**src/rtl/scaler_hctrl_defs.sv**
```systemverilog
// scaler_hctrl shared definitions: FSM states and
// position accumulator geometry (Q4.16 step, 28-bit pos).
package scaler_hctrl_defs;

  localparam int FRAC_W = 16;
  localparam int ACC_W  = 28;
  localparam int INT_W  = ACC_W - FRAC_W;

  typedef enum logic [1:0] {
    S_IDLE  = 2'd0,
    S_RUN   = 2'd1,
    S_DRAIN = 2'd2,
    S_DONE  = 2'd3
  } state_e;

endpackage

```
**src/rtl/scaler_hctrl_coef_ram.sv**
```systemverilog
// Phase-indexed coefficient table: sync write, comb read.
// SCALER_HCTRL_COEF_INIT_EN: reset loads a bilinear table.
module scaler_hctrl_coef_ram #(
  parameter int PHASE_BITS = 5,
  parameter int CW         = 8,
  parameter int KN         = 4
) (
  input  logic                  clk,
`ifdef SCALER_HCTRL_COEF_INIT_EN
  input  logic                  rst,
`endif
  input  logic                  we,
  input  logic [PHASE_BITS-1:0] waddr,
  input  logic [CW*KN-1:0]      wdata,
  input  logic [PHASE_BITS-1:0] raddr,
  output logic [CW*KN-1:0]      rdata
);

  localparam int DEPTH = 2 ** PHASE_BITS;

  logic [CW*KN-1:0] mem_q [DEPTH];

`ifdef SCALER_HCTRL_COEF_INIT_EN
  // Bilinear row: weight splits between the two centre taps.
  function automatic logic [CW*KN-1:0] bilin(input int p);
    logic [CW*KN-1:0] r;
    r = '0;
    r[CW*1 +: CW] = CW'(64 - 2 * p);
    r[CW*2 +: CW] = CW'(2 * p);
    return r;
  endfunction

  // Table write, or bilinear preload on reset.
  always_ff @(posedge clk) begin
    if (rst) begin
      for (int p = 0; p < DEPTH; p++) begin
        mem_q[p] <= bilin(p);
      end
    end else if (we) begin
      mem_q[waddr] <= wdata;
    end
  end
`else
  // Table write; contents survive reset.
  always_ff @(posedge clk) begin
    if (we) begin
      mem_q[waddr] <= wdata;
    end
  end
`endif

  assign rdata = mem_q[raddr];

endmodule

```
**src/rtl/scaler_hctrl.sv**
```systemverilog
// Horizontal scaler control: window fetch, phase step, DSP feed.
// SCALER_HCTRL_COEF_INIT_EN: bilinear coefficient preload on reset.
module scaler_hctrl
  import scaler_hctrl_defs::*;
#(
  parameter int KERNEL_MAX           = 4,
  parameter int KERNEL_COEF_BITWIDTH = 8,
  parameter int VRLT_BITWIDTH        = 18,
  parameter int PHASE_BITS           = 5,
  parameter int WIDTH_BITS           = 12
) (
  input  logic                      clk,
  input  logic                      rst,
  input  logic [WIDTH_BITS-1:0]     cfg_src_w,
  input  logic [WIDTH_BITS-1:0]     cfg_dst_w,
  input  logic [19:0]               cfg_step,
  input  logic                      start,
  output logic                      busy,
  output logic                      line_done,
  output logic                      cfg_err,
  input  logic                      coef_we,
  input  logic [PHASE_BITS-1:0]     coef_addr,
  input  logic [KERNEL_COEF_BITWIDTH*KERNEL_MAX-1:0] coef_wdata,
  input  logic                      s_valid,
  output logic                      s_ready,
  input  logic [VRLT_BITWIDTH-1:0]  s_data,
  output logic                      dsp_en,
  output logic [KERNEL_COEF_BITWIDTH*KERNEL_MAX-1:0] dsp_coef,
  output logic [VRLT_BITWIDTH*KERNEL_MAX-1:0] dsp_vrlt
);

  localparam int CW = KERNEL_COEF_BITWIDTH * KERNEL_MAX;
  localparam int VW = VRLT_BITWIDTH;
  localparam int KW = $clog2(KERNEL_MAX + 1);
  localparam int EW = INT_W + 1;

  state_e                 state_q;
  logic [WIDTH_BITS-1:0]  src_w_q, dst_w_q;
  logic [WIDTH_BITS-1:0]  acc_cnt_q, out_cnt_q;
  logic [19:0]            step_q;
  logic [ACC_W-1:0]       pos_q;
  logic [INT_W-1:0]       b_q;
  logic [KW-1:0]          cnt_q;
  logic [VW-1:0]          win_q [KERNEL_MAX];
  logic [VW-1:0]          last_q;
  logic                   busy_q, line_done_q, cfg_err_q, dsp_en_q;
  logic [CW-1:0]          dsp_coef_q;
  logic [VW*KERNEL_MAX-1:0] dsp_vrlt_q;

  logic [INT_W-1:0]       n;
  logic [PHASE_BITS-1:0]  phase;
  logic [EW-1:0]          e;
  logic                   full, need_px, want_app, do_app, issue, cfg_bad;
  logic [VW-1:0]          new_px;
  logic [CW-1:0]          coef_rd;
  logic [VW*KERNEL_MAX-1:0] win_flat;

  assign n     = pos_q[ACC_W-1:FRAC_W];
  assign phase = pos_q[FRAC_W-1 -: PHASE_BITS];
  assign full  = cnt_q == KW'(KERNEL_MAX);
  // e: padded-stream index of the next entry to append
  assign e     = {1'b0, b_q} + EW'(cnt_q);
  // E[0] fetches p0; E[1] and right pads reuse the last pixel
  assign need_px = (e == '0) ||
                   (e >= EW'(2) && e <= EW'(src_w_q));
  assign want_app = (state_q == S_RUN) && (!full || b_q < n);
  assign do_app   = want_app && (!need_px || s_valid);
  assign new_px   = need_px ? s_data : last_q;
  assign issue    = (state_q == S_RUN) && full && (b_q == n);
  assign cfg_bad  = (cfg_step == '0) || (cfg_src_w == '0) ||
                    (cfg_dst_w == '0);

  assign s_ready = (want_app && need_px) || (state_q == S_DRAIN);

  // Flatten the window into DSP lane order.
  always_comb begin
    win_flat = '0;
    for (int t = 0; t < KERNEL_MAX; t++) begin
      win_flat[t*VW +: VW] = win_q[t];
    end
  end

  scaler_hctrl_coef_ram #(
    .PHASE_BITS (PHASE_BITS),
    .CW         (KERNEL_COEF_BITWIDTH),
    .KN         (KERNEL_MAX)
  ) u_coef (
    .clk   (clk),
`ifdef SCALER_HCTRL_COEF_INIT_EN
    .rst   (rst),
`endif
    .we    (coef_we && !busy_q),
    .waddr (coef_addr),
    .wdata (coef_wdata),
    .raddr (phase),
    .rdata (coef_rd)
  );

  // Line FSM with window, accumulator and registered outputs.
  always_ff @(posedge clk) begin
    if (rst) begin
      state_q     <= S_IDLE;
      src_w_q     <= '0;
      dst_w_q     <= '0;
      step_q      <= '0;
      acc_cnt_q   <= '0;
      out_cnt_q   <= '0;
      pos_q       <= '0;
      b_q         <= '0;
      cnt_q       <= '0;
      last_q      <= '0;
      busy_q      <= 1'b0;
      line_done_q <= 1'b0;
      cfg_err_q   <= 1'b0;
      dsp_en_q    <= 1'b0;
      dsp_coef_q  <= '0;
      dsp_vrlt_q  <= '0;
      for (int i = 0; i < KERNEL_MAX; i++) begin
        win_q[i] <= '0;
      end
    end else begin
      line_done_q <= 1'b0;
      cfg_err_q   <= 1'b0;
      dsp_en_q    <= 1'b0;
      unique case (state_q)
        S_IDLE: begin
          if (start && cfg_bad) begin
            cfg_err_q <= 1'b1;
          end else if (start) begin
            src_w_q   <= cfg_src_w;
            dst_w_q   <= cfg_dst_w;
            step_q    <= cfg_step;
            acc_cnt_q <= '0;
            out_cnt_q <= '0;
            pos_q     <= '0;
            b_q       <= '0;
            cnt_q     <= '0;
            busy_q    <= 1'b1;
            state_q   <= S_RUN;
          end
        end
        S_RUN: begin
          if (do_app) begin
            if (need_px) begin
              acc_cnt_q <= acc_cnt_q + 1'b1;
              last_q    <= s_data;
            end
            if (full) begin
              for (int i = 0; i < KERNEL_MAX - 1; i++) begin
                win_q[i] <= win_q[i+1];
              end
              win_q[KERNEL_MAX-1] <= new_px;
              b_q <= b_q + 1'b1;
            end else begin
              for (int i = 0; i < KERNEL_MAX; i++) begin
                if (KW'(i) == cnt_q) begin
                  win_q[i] <= new_px;
                end
              end
              cnt_q <= cnt_q + 1'b1;
            end
          end
          if (issue) begin
            dsp_en_q   <= 1'b1;
            dsp_coef_q <= coef_rd;
            dsp_vrlt_q <= win_flat;
            pos_q      <= pos_q + ACC_W'(step_q);
            out_cnt_q  <= out_cnt_q + 1'b1;
            if (out_cnt_q + 1'b1 == dst_w_q) begin
              if (acc_cnt_q < src_w_q) begin
                state_q <= S_DRAIN;
              end else begin
                state_q     <= S_DONE;
                line_done_q <= 1'b1;
              end
            end
          end
        end
        S_DRAIN: begin
          if (s_valid) begin
            acc_cnt_q <= acc_cnt_q + 1'b1;
            if (acc_cnt_q + 1'b1 == src_w_q) begin
              state_q     <= S_DONE;
              line_done_q <= 1'b1;
            end
          end
        end
        S_DONE: begin
          busy_q  <= 1'b0;
          state_q <= S_IDLE;
        end
      endcase
    end
  end

  assign busy      = busy_q;
  assign line_done = line_done_q;
  assign cfg_err   = cfg_err_q;
  assign dsp_en    = dsp_en_q;
  assign dsp_coef  = dsp_coef_q;
  assign dsp_vrlt  = dsp_vrlt_q;

endmodule
```
**config.mk**
```make
export PLATFORM = ihp-sg13g2
export DESIGN_NAME = scaler_hctrl
export DESIGN_NICKNAME = d
export VERILOG_FILES = /design/src/rtl/scaler_hctrl_defs.sv /design/src/rtl/scaler_hctrl_coef_ram.sv /design/src/rtl/scaler_hctrl.sv
export SDC_FILE = /design/constraint.sdc
export NUM_CORES = 1
export LEC_CHECK = 0
export ABC_AREA = 0
export BUFFER_PORTS_ARGS = -buffer_cell sg13g2_buf_2
export CAP_MARGIN = 20
export CORE_ASPECT_RATIO = 0.5
export CORE_MARGIN = 24
export CORE_UTILIZATION = 25
export CTS_CLUSTER_SIZE = 7
export DETAILED_ROUTE_END_ITERATION = 12
export GPL_TIMING_DRIVEN = 0
export PLACE_DENSITY_LB_ADDON = 0.25
export SETUP_SLACK_MARGIN = 0.05
export SLEW_MARGIN = 20
export SYNTH_ARGS = -nofsm -noshare
export SYNTH_HDL_FRONTEND = slang
export SYNTH_SLANG_ARGS = --single-unit
```
**constraint.sdc**
```tcl
create_clock -name clk -period 3.1 [get_ports clk]
set_clock_uncertainty 0.05 [all_clocks]
set_input_delay 0.31 -clock clk [delete_from_list [all_inputs] [get_ports clk]]
set_output_delay 0.31 -clock clk [all_outputs]
set_load 0.01 [all_outputs]
```
## Word level (Yosys, flattened, before mapping)

Memory sizes are Yosys's and may differ from the RTL's. A register that Yosys moved wholly into a read port is not among the register bits.
Index checks and enable logic that the tools add are counted.

- Mux-type cells: 81
- $add $sub $neg: 6
- $lt $le $gt $ge: 4
- Divide/modulo/power cells: 0
- Bitwise gates (word level): 11
- Multipliers: 0
- Shifts and indexed selects: 0
- Reduce and logical (&&, ||, !) cells: 37
- Equal/unequal tests: 20

Operators by type and width:

| cell | number |
|---|---|
| $mux 18 | 9 |
| $mux 12 | 8 |
| $mux 28 | 3 |
| $pmux 28 s2 | 1 |
| $pmux 12 s2 | 2 |
| $mux 1 | 43 |
| $add 12x1->12 const B | 3 |
| $eq 12x12->1 | 3 |
| $pmux 12 s3 | 1 |
| $add 28x20->28 | 1 |
| $logic_not 12->1 | 2 |
| $lt 12x12->1 | 2 |
| $logic_not 20->1 | 1 |
| $ne 2x2->1 const B | 8 |
| $add 12x3->13 | 1 |
| $ge 13x2->1 const B | 1 |
| $le 13x12->1 | 1 |
| $logic_not 13->1 | 1 |
| $mux 2 | 6 |
| $mux 3 | 4 |
| $reduce_and 6->1 | 2 |
| $reduce_and 5->1 | 2 |
| $logic_and 1x1->1 | 8 |
| $or 1x1->1 | 8 |
| 21 further kinds | 38 |

- ROM bits: 0
- Register bits after elaboration: 207
- Bits in writable memories: 1096
- Input bits: 104
- Latch bits: 0
- Memories kept: 2

Memory list:

| name | depth | bits a word | read ports | clocked after Yosys merged registers in | wr ports | RTL line | RTL |
|---|---|---|---|---|---|---|---|
| u_coef.mem_q | 32 | 32 | 1 | 1 | 1 | scaler_hctrl_coef_ram.sv:21 | `logic [CW*KN-1:0] mem_q [DEPTH];` |
| win_q | 4 | 18 | 4 | 1 | 4 | scaler_hctrl.sv:44 | `logic [VW-1:0] win_q [KERNEL_MAX];` |

## Longest topological paths before layout

Gate-level depths: netlist of run 1.

- Depth in word-level cells: 13
- Depth in mapped cells: 18
- Mapped depth without buffers: 11

## Modules after synthesis

A second synthesis of run 1 with hierarchy kept.

- Cells, all modules: 5102
- Area, all modules: 121625.5 um2

By module, submodules not included:

| module | seq. area each (um2) | area an instance (um2) | cells an instance | times used |
|---|---|---|---|---|
| scaler_hctrl_coef_ram | 50164.5 | 89828.8 | 3085 | 1 |
| scaler_hctrl | 15235.5 | 31796.7 | 2017 | 1 |

## Least setup slack after synthesis of run 1

No wires, ideal clock.

- Path kind: reg2reg
- Start point: register cnt_q[1]
- End point: memory win_q[1][10] (netlist name)
- Path buffers: 6
- Cell stages (with the launch flop): 18
- Slack: 0.898 ns
- Data arrival time: 2.033 ns
- Period minus slack after synthesis: 2.202 ns
- Cells stage by stage: dfrbpq_1 -> buf_16 -> a22oi_1 -> o21ai_1 -> buf_8 -> and4_1 -> buf_8 -> a21oi_2 -> a221oi_1 -> nor2b_2 -> o21ai_1 -> a21o_2 -> buf_8 -> nor4_2 -> buf_8 -> buf_8 -> mux2_1 -> a21o_1

RTL lines:

| what | RTL line | RTL |
|---|---|---|
| start, declared | scaler_hctrl.sv:43 | `logic [KW-1:0] cnt_q;` |
| start signal, assigned | scaler_hctrl.sv:160 | `cnt_q <= cnt_q + 1'b1;` |
| end, declared | scaler_hctrl.sv:44 |  |

## Worst setup path after layout of run 1

- Start point: input port cfg_step[9]
- End point: register step_q[11]

- Cells in the longest elaborated chain, start to end: 6

Ends and longest elaborated chain:

| what | RTL line | RTL |
|---|---|---|
| start, declared | scaler_hctrl.sv:16 | `input logic [19:0] cfg_step,` |
| $logic_not 20->1 | scaler_hctrl.sv:70 | `assign cfg_bad = (cfg_step == '0) \|\| (cfg_src_w == '0) \|\|` |
| $logic_or 1x1->1 (2 in series) | scaler_hctrl.sv:70 |  |
| $logic_and 1x1->1 | scaler_hctrl.sv:127 | `if (start && cfg_bad) begin` |
| $not 1->1 (no line) | n/a |  |
| $reduce_and 3->1 (no line) | n/a |  |
| end signal, assigned | scaler_hctrl.sv:132 | `step_q <= cfg_step;` |
| end, declared | scaler_hctrl.sv:40 | `logic [19:0] step_q;` |

Every way passes these cells.
A chain may end at the register's enable or synchronous reset.

==> impl_metrics.toml, run 1 <==
[global_routing]
overflow = 0
antenna_found_initial = 11
grt_pass1_vias = 45795
grt_usage_pct = 7.34
grt_pass1_wl_mm = 434
grt_max_degree = 9

[timing]
drv_fanout = 0
setup_tns_ns = 0
setup_viol = 0
hold_viol_final = 0
maxSlewHeadroom_pct = 70.4
rsz0062_at_grt = "true"
finalCritPeriodShare_pct = 93.3
fmax_mhz = 346
whs_ns = 0.173
slew_viol_final = 0
fin_crit_ns = 2.89
tightest_slew_ns = 0.743

[pwr]
p_switching_uw = 7910
ir_drop_v = 0.00599
power.leakage_uw = 21.0
intPower_uw = 39600
pwr-share-clk_pct = 35.1
pwr-share-comb_pct = 7.2
swShare_pct = 16.7
seq_power_share_pct = 57.7
powerDensity_nw_per_um2 = 330

[logic_synthesis]
synth_cells = 4970
syn_area_um2 = 118000
yosysTopAreaCell = "dfrbpq_1"
synthTopCellsByArea = "dfrbpq_1 (56%), mux2_1 (18%), mux4_1 (10%)"
avgSynthCellArea_um2 = 23.7
ys_seq_area_share_pct = 55.6
yosysUniqueCellTypes = 41
synth_top_area_share_pct = 55.6
synthFlopType = "dfrbpq_1"
yosysWarnings = 2
ys_seq_elements = 1335

[worst_setup_path]
critPathMaxFanout = 8
cp.arrival_ns = 3.12
cp_top_family = "buffers and inverters"
critPathRequiredTime_ns = 3.33
crit_buf_inv = 7
path_cells = "dlygate4sd3_1, buf_2, nor4_1, nand4_1, and3_2, nand2_1, or3_1, buf_1, buf_1, buf_2, buf_1, buf_1, nand2_1, a21oi_1"
r2r_setup_slack_ns = 0.22
crit_slowest_cell = "nand4_1"
critical_path.max_stage_delay_ns = 0.57
crit_path_frequent_cell = "buf_1"
worst_setup_path_start_kind = "primary input"
crit_type = "primary input to flop"
end_kind = "flop"

[detailed_routing]
postRouteAntennaNets = 0
drc = 0
dr_total_vias = 43246
via_per_inst = 6.02
wire_per_inst_um = 44.6
first_pass_iters = 5
drt_iter0_markers = 2087
drt-total-wl_mm = 321

[floorplanning]
io_pins = 213
die-area_um2 = 543000
fp-row-count = 127
initial_core_util_pct = 25.3
dieHeight_um = 533
die_w_mm = 1.02
taps = 0
core_region_area_um2 = 466000

[min_path]
hp-class = "primary input to flop"

[cells_and_area]
fill_cells = 29633
n_antenna_cell = 0
area_growth_syn_to_layout_pct = 22.2
drive_gt1_share_pct = 8.33
nets = 7291

[outcome]
status = "finished, final reports clean"

[placement]
port_buffers = 176
hpwl_mm = 255
gp_congestion = 0.455

[cts]
cts_tree = "done"
htree_levels = 5
clk_path_buf_depth = 4
insertion_delay_ns = 0.42
clk_pin_slew_ns = 0.02
cts_made_buffers = 232
clockRootBuffer = "buf_16"
clock_sinks = 1335

[flow_run]
cap_violations = 0
==> cell families after synthesis <==
kind of cell    synth area share [%]
compound gates                  3.83
buf+inv                         4.97
flops                           55.6
xor+xnor                       0.826
simple gates                    6.63
mux                             28.2
other cells                  0.00617
==> cell type report <==
| cell class | count | area [um2] | share of cell area [%] |
|---|---|---|---|
| Buffer | 598 | 5220 | 3.63 |
| Clock buffer | 233 | 10600 | 7.35 |
| Clock inverter | 1 | 7.26 | 0.00505 |
| Inverter | 120 | 660 | 0.459 |
| Multi-Input combinational cell | 2916 | 46500 | 32.3 |
| Sequential cell | 1335 | 65400 | 45.5 |
| Tie cell | 1335 | 9690 | 6.74 |
| Timing Repair Buffer | 649 | 5800 | 4.03 |
==> synthesized netlist by cell type, drive strengths merged (19+ instances only) <==
| cell | instances |
|---|---|
| dfrbpq | 1335 |
| mux2 | 1157 |
| buf | 598 |
| nand2 | 370 |
| mux4 | 319 |
| a21oi | 219 |
| nor2 | 191 |
| inv | 120 |
| o21ai | 103 |
| nor3 | 85 |
| a21o | 74 |
| nand3 | 60 |
| nor4 | 48 |
| xnor2 | 36 |
| nand2b | 31 |
| xor2 | 31 |
| and2 | 30 |
| nor2b | 29 |
| a22oi | 27 |
| a221oi | 23 |
| nand4 | 19 |
==> final timing paths <==
check,from,to,depth (start not counted)
max,cfg_step[9],step_q[11]$_SDFFE_PP0P_,14
min,coef_wdata[14],u_coef.mem_q[10][14]$_DFFE_PP_,2
max reg2reg,cnt_q[1]$_SDFFE_PP0P_,win_q[0][16]$_DFFE_PP_,22
min reg2reg,dsp_vrlt[32]$_SDFFE_PP0P_,dsp_vrlt[32]$_SDFFE_PP0P_,2
==> per-stage QoR <==
| stage | setup slack, ns | power [uW] | util [%] | area (um2) | instances |
|---|---|---|---|---|---|
| floorplan | 0.898 | 29800 | - | 127000 | 6304 |
| global placement | -0.0752 | 30700 | 27.7 | 129000 | 6480 |
| detailed placement | -0.289 | 30900 | 28.3 | 132000 | 6876 |
| CTS | -0.0430 | 47600 | 30.8 | 144000 | 7177 |
| global route | -0.0556 | 48700 | 30.9 | 144000 | 7187 |
| finish | 0.209 | 47500 | 30.9 | 144000 | 7187 |
==> cell usage in the layout (no fill, tap or decap), drive strengths merged, types with 27 or more instances in the layout <==
cell and n:
a21o 74, a21oi 219, a22oi 27, and2 30
buf 1414, dfrbpq 1335, dlygate4sd3 66, inv 121
mux2 1157, mux4 319, nand2 370, nand2b 31
nand3 60, nor2 191, nor2b 29, nor3 85
nor4 48, o21ai 103, tiehi 1335, xnor2 36
xor2 31
==> state kept, by name (all words and copies together) (netlist names), 3 cells and up <==
register / flops
b_q: 12
out_cnt_q: 12
last_q: 18
u_coef.mem_q: 1024
dst_w_q: 12
dsp_vrlt: 72
step_q: 20
pos_q: 28
win_q: 72
dsp_coef: 32
cnt_q: 3
src_w_q: 12
acc_cnt_q: 12
==> routing by layer <==
metal	GRT usage, %	share of wire [%]	wire length (um)	vias up
Metal2	17.3	53	169000	20443
Metal1	-	-	-	22187
Metal3	12.4	46	147000	600
Metal4	0.105	1.5	4860	16
Metal5	0	0.027	87	-
==> timing repair <==
item	CTS	global route
setup buffers	4	7
resized for setup	22	34
endpoints found under the setup margin	105	174
pin swaps	5	9
hold buffers	63	3
hold endpoints to repair	78	3
==> power groups by stage <==
stage / clock, uW / sequential, uW / combinational [uW]
6_report: 16700 / 27400 / 3420
5_1_grt: 17400 / 27600 / 3740
4_1_cts: 16800 / 27400 / 3420
3_5_place_dp: 0 / 27600 / 3330
3_3_place_gp: 0 / 27500 / 3200
2_1_floorplan: 0 / 27200 / 2570
Power figures use the tool's default switching activity.
==> run 2, diff against run 1 <==
--- a/config.mk
+++ b/config.mk
@@ -10,7 +10,7 @@
 export CAP_MARGIN = 20
 export CORE_ASPECT_RATIO = 0.5
 export CORE_MARGIN = 24
-export CORE_UTILIZATION = 25
+export CORE_UTILIZATION = 47
 export CTS_CLUSTER_SIZE = 7
 export DETAILED_ROUTE_END_ITERATION = 12
 export GPL_TIMING_DRIVEN = 0
==> impl_metrics.toml, run 2 (synthesized netlist as in run 1, its figures left out) <==
[timing]
setup_tns_ns = 0
fmax_mhz = 344
maxSlewHeadroom_pct = 69.9
setup_viol = 0
slew_viol_final = 0
fin_crit_ns = 2.91
tightest_slew_ns = 0.756
hold_viol_final = 0
rsz0062_at_grt = "false"
finalWorstSetupSlack_ns = 0.195
drv_fanout = 2
finalCritPeriodShare_pct = 93.7

[pwr]
power.leakage_uw = 7.41
powerDensity_nw_per_um2 = 332
ir_drop_v = 0.0110

[global_routing]
overflow = 0
grt_pass1_vias = 46604
grt_usage_pct = 12.2
grt_pass1_wl_mm = 413
antenna_found_initial = 1
grt_max_degree = 17

[cells_and_area]
area_growth_syn_to_layout_pct = 22.3
fill_cells = 11876
nets = 7286
largest_register = "u_coef.mem_q"
final_common_cell = "tiehi"
mostFrequentLayoutCells = "tiehi (1,335), dfrbpq_1 (1,333), mux2_1 (1,146)"
utilization_pct = 58.5
drive_gt1_share_pct = 8.31
stdcell_count = 7183
largest_reg_flops = 1024

[detailed_routing]
drc = 0
drt_iter0_markers = 2483
wl_metal4_mm = 9.27
via_per_inst = 6.23
metal3_wirelength_mm = 138
dr_total_vias = 44747
wire_per_inst_um = 40.9
drt-total-wl_mm = 294
wl_metal2_mm = 145
postRouteAntennaNets = 0
first_pass_iters = 5

[worst_setup_path]
r2r_cells = 20
path_cells = "buf_2, buf_2, buf_1, nor2b_1, a221oi_1, nand2_1, a21o_1, a221oi_1, o21ai_1, buf_8, buf_2, inv_2, nand2_1, buf_4, buf_8, buf_1, buf_4, buf_1, nor4_1, a21o_1"
critPathRequiredTime_ns = 3.36
critical_path.max_stage_delay_ns = 0.25
crit_type = "flop to flop"
worst_r2r_endpoint = "win_q[3][12]$_DFFE_PP_"
crit_slowest_cell = "nor4_1"
end_kind = "flop"
critPathMaxFanout = 8
r2r_setup_slack_ns = 0.19
worst_setup_path_start_kind = "flop"
r2r_start = "b_q[7]$_SDFFE_PP0P_"
cp.arrival_ns = 3.17

[placement]
place_ws_ns = -0.210
gp_congestion = 0.478
placed_cells = 6876
port_buffers = 176
hpwl_mm = 231

[min_path]
min-delay-start = "coef_wdata[11]"
min_to = "u_coef.mem_q[10][11]$_DFFE_PP_"
hold_depth = 2
hp-class = "primary input to flop"

[outcome]
violations = "fanout limit"
status = "complete, but fails checks"

[cts]
clock_sinks = 1335
cts_tree = "done"
cts_made_buffers = 240
clk_pin_slew_ns = 0.02
htree_levels = 5
clk_path_buf_depth = 4
insertion_delay_ns = 0.45
clockRootBuffer = "buf_16"

[floorplanning]
core_region_area_um2 = 246000
dieHeight_um = 402
die_w_um = 756
taps = 0
initial_core_util_pct = 47.8
io_pins = 213
die-area_um2 = 304000
fp-row-count = 92

[flow_run]
cap_violations = 0
-- run 2: worst max path at each step --
stage	slack (ns)	from	endpoint	cells after the start
finish	0.19	b_q[7]$_SDFFE_PP0P_	win_q[3][12]$_DFFE_PP_	20
global route	0.05	b_q[3]$_SDFFE_PP0P_	win_q[3][14]$_DFFE_PP_	21
CTS	0.06	cnt_q[1]$_SDFFE_PP0P_	s_ready	18
detailed placement	-0.21	b_q[8]$_SDFFE_PP0P_	dsp_coef[21]$_SDFFE_PP0P_	17
global placement	0.26	coef_we	u_coef.mem_q[22][19]$_DFFE_PP_	8
floorplan	0.90	cnt_q[1]$_SDFFE_PP0P_	win_q[1][10]$_SDFFCE_PN0P_	17
-- run 2: routing by layer --
metal	part of all wire (%)	GRT usage, %
Metal2	49	27.7
Metal3	47	20.9
Metal4	3.2	0.488
Metal5	0.44	0.187
-- run 2: cell type report --
type                            count  area (um2)  share of cell area (%)
Clock inverter                      1        7.26                 0.00504
Inverter                          120         660                   0.459
Buffer                            597        5170                    3.59
Multi-Input combinational cell   2916       46500                    32.3
Tie cell                         1335        9690                    6.73
Clock buffer                      241       10900                    7.59
Sequential cell                  1335       65400                    45.4
Timing Repair Buffer              637        5620                    3.90
Antenna cell                        1        5.44                 0.00378
-- run 2: per-stage QoR --
step                hold WS (ns)  cell area [um2]  total power [uW]
floorplan                  0.225           127000             29800
global placement           0.234           129000             30500
detailed placement         0.235           132000             30900
CTS                     0.000720           144000             47700
global route              0.0329           144000             48800
finish                     0.112           144000             47800
-- run 2: power breakdown --
part | internal [uW] | total [uW] | switching, uW
clock network | 11300 | 17000 | 5660
registers | 26600 | 27500 | 877
logic | 2030 | 3410 | 1380
-- run 2: worst max-delay path, delay by kind of cell (launching register included) --
| kind | cells | cell delay [ns] |
|---|---|---|
| flip-flops | 1 | 0.16 |
| buffers and inverters | 11 | 1.39 |
| AO/OA/AOI/OAI | 5 | 0.66 |
| AND/OR/NAND/NOR | 4 | 0.53 |
-- run 2: timing repair --
item | CTS | global route
cloned | 0 | 0
pin swaps | 1 | 7
setup endpoints to repair | 72 | 77
gates resized for setup | 13 | 27
hold buffers | 62 | 0
hold endpoints to repair | 81 | 0
setup buffers | 1 | 2
==> run 3, diff against run 2 <==
--- a/config.mk
+++ b/config.mk
@@ -8,9 +8,11 @@
 export ABC_AREA = 0
 export BUFFER_PORTS_ARGS = -buffer_cell sg13g2_buf_2
 export CAP_MARGIN = 20
+export CELL_PAD_IN_SITES_DETAIL_PLACEMENT = 1
+export CELL_PAD_IN_SITES_GLOBAL_PLACEMENT = 2
 export CORE_ASPECT_RATIO = 0.5
 export CORE_MARGIN = 24
-export CORE_UTILIZATION = 47
+export CORE_UTILIZATION = 46
 export CTS_CLUSTER_SIZE = 7
 export DETAILED_ROUTE_END_ITERATION = 12
 export GPL_TIMING_DRIVEN = 0
==> impl_metrics.toml, run 3 (synthesized netlist as in run 1, its figures left out) <==
[outcome]
status = "finished, final reports clean"

[cts]
clk_pin_slew_ns = 0.02
clk_path_buf_depth = 4
htree_levels = 5
clockRootBuffer = "buf_16"
cts_tree = "done"
clock_sinks = 1335
insertion_delay_ns = 0.40
cts_made_buffers = 232

[timing]
setup_viol = 0
rsz0062_at_grt = "true"
hold_viol_final = 0
maxSlewHeadroom_pct = 68.4
fmax_mhz = 339
finalCritPeriodShare_pct = 95.1
tightest_slew_ns = 0.793
fin_crit_ns = 2.95
slew_viol_final = 0
drv_fanout = 0

[floorplanning]
fp-row-count = 93
die_w_um = 763
taps = 0
io_pins = 213
dieHeight_um = 406
initial_core_util_pct = 46.8
core_region_area_um2 = 251000
die-area_um2 = 310000

[worst_setup_path]
crit_type = "flop to flop"
worst_setup_path_start_kind = "flop"
critPathRequiredTime_ns = 3.30
r2r_start = "cnt_q[0]$_SDFFE_PP0P_"
critPathMaxFanout = 8
r2r_cells = 16
end_kind = "flop"
cp.arrival_ns = 3.15
worst_r2r_endpoint = "dsp_coef[1]$_SDFFE_PP0P_"
r2r_setup_slack_ns = 0.15

[placement]
hpwl_mm = 249
placed_cells = 6876
port_buffers = 176
gp_congestion = 0.485

[pwr]
ir_drop_v = 0.00574
powerDensity_nw_per_um2 = 332
power.leakage_uw = 7.12

[detailed_routing]
drt-total-wl_mm = 316
first_pass_iters = 5
via_per_inst = 6.28
metal3_wirelength_mm = 142
postRouteAntennaNets = 0
dr_total_vias = 44858
wl_metal4_mm = 8.82
wl_metal2_mm = 165
wire_per_inst_um = 44.3
drt_iter0_markers = 2369
drc = 0

[cells_and_area]
largest_register = "u_coef.mem_q"
seqCellArea_um2 = 65400
n_antenna_cell = 0
stdcell_count = 7145
area_growth_syn_to_layout_pct = 21.6
largest_reg_flops = 1024
nets = 7249
multiInputGateArea_um2 = 46500
mostFrequentLayoutCells = "dfrbpq_1 (1,335), tiehi (1,335), mux2_1 (1,146)"
drive_gt1_share_pct = 8.31
fill_cells = 14645
utilization_pct = 56.9

[global_routing]
grt_usage_pct = 12.7
grt_max_degree = 9
overflow = 0
grt_pass1_vias = 48234
grt_pass1_wl_mm = 442
antenna_found_initial = 4

[min_path]
hold_depth = 3
min-delay-start = "cfg_step[15]"
hp-class = "primary input to flop"
min_to = "step_q[15]$_SDFFE_PP0P_"

[flow_run]
cap_violations = 0
==> run 3: cell types whose count changed in the layout (fill, tap and decap cells not counted), sizes merged <==
cell	previous run	this run
antennanp	1	0
buf	1413	1404
dlygate4sd3	62	34
==> run 3: power by group <==
group	internal, uW	switching (uW)	total (uW)
combinational	2010	1470	3480
sequential	26600	884	27500
clock	10900	5640	16600
==> run 3: timing repair <==
item | in CTS | in global routing
pin swaps | 1 | 4
gates cloned | 0 | 0
setup buffers | 1 | 0
gates resized for setup | 19 | 24
setup endpoints to repair | 101 | 122
hold buffers | 34 | 0
hold endpoints to repair | 35 | 0
==> run 3: worst max-delay path: stages (launching register included) <==
cell      delay [ns]
dfrbpq_1        0.18
buf_2           0.11
buf_1           0.21
nor2_1          0.17
and2_1          0.13
buf_1           0.18
nand3b_1        0.15
nor4_1          0.13
buf_2           0.12
buf_1           0.17
buf_4           0.17
buf_2           0.23
buf_8           0.17
buf_2           0.16
buf_2           0.22
nand2_1         0.16
a21oi_1         0.10
==> run 3: per-stage QoR <==
step | worst slack, ns | hold WS [ns] | total power, uW | area (um2) | TNS (ns)
floorplan | 0.898 | 0.225 | 29800 | 127000 | 0
global placement | 0.101 | 0.235 | 30600 | 129000 | 0
detailed placement | -0.374 | 0.234 | 31000 | 132000 | -13.56
CTS | 0.0249 | 0.00626 | 47400 | 143000 | 0
global route | 0.0467 | 0.0163 | 48600 | 143000 | 0
finish | 0.151 | 0.0938 | 47500 | 143000 | 0
==> run 3: final cells by class <==
| cell class | instances | area share (%) |
|---|---|---|
| tie | 1335 | 6.77 |
| timing repair buffer | 607 | 3.59 |
| multi-input combinational | 2916 | 32.5 |
| sequential | 1335 | 45.7 |
| buffer | 598 | 3.63 |
| inverter | 120 | 0.461 |
| clock inverter | 1 | 0.00507 |
| clock buffer | 233 | 7.38 |
==> run 3: worst max path at each step <==
| stage | slack, ns | start | to | cells after the start |
|---|---|---|---|---|
| final | 0.15 | cnt_q[0]$_SDFFE_PP0P_ | dsp_coef[1]$_SDFFE_PP0P_ | 16 |
| after global routing | 0.05 | cnt_q[0]$_SDFFE_PP0P_ | dsp_vrlt[28]$_SDFFE_PP0P_ | 15 |
| after CTS | 0.02 | b_q[3]$_SDFFE_PP0P_ | dsp_coef[21]$_SDFFE_PP0P_ | 17 |
| after detailed placement | -0.37 | b_q[3]$_SDFFE_PP0P_ | dsp_coef[21]$_SDFFE_PP0P_ | 17 |
| after global placement | 0.10 | coef_we | u_coef.mem_q[0][21]$_DFFE_PP_ | 9 |
| after floorplan | 0.90 | cnt_q[1]$_SDFFE_PP0P_ | win_q[1][10]$_SDFFCE_PN0P_ | 17 |
==> run 3: routing by layer <==
| layer | GRT usage, % | part of all wire (%) | vias to the layer above |
|---|---|---|---|
| Metal5 | 0.116 | 0.29 | - |
| Metal4 | 0.416 | 2.8 | 21 |
| Metal3 | 20.9 | 45 | 876 |
| Metal2 | 30.5 | 52 | 21854 |
| Metal1 | - | - | 22107 |
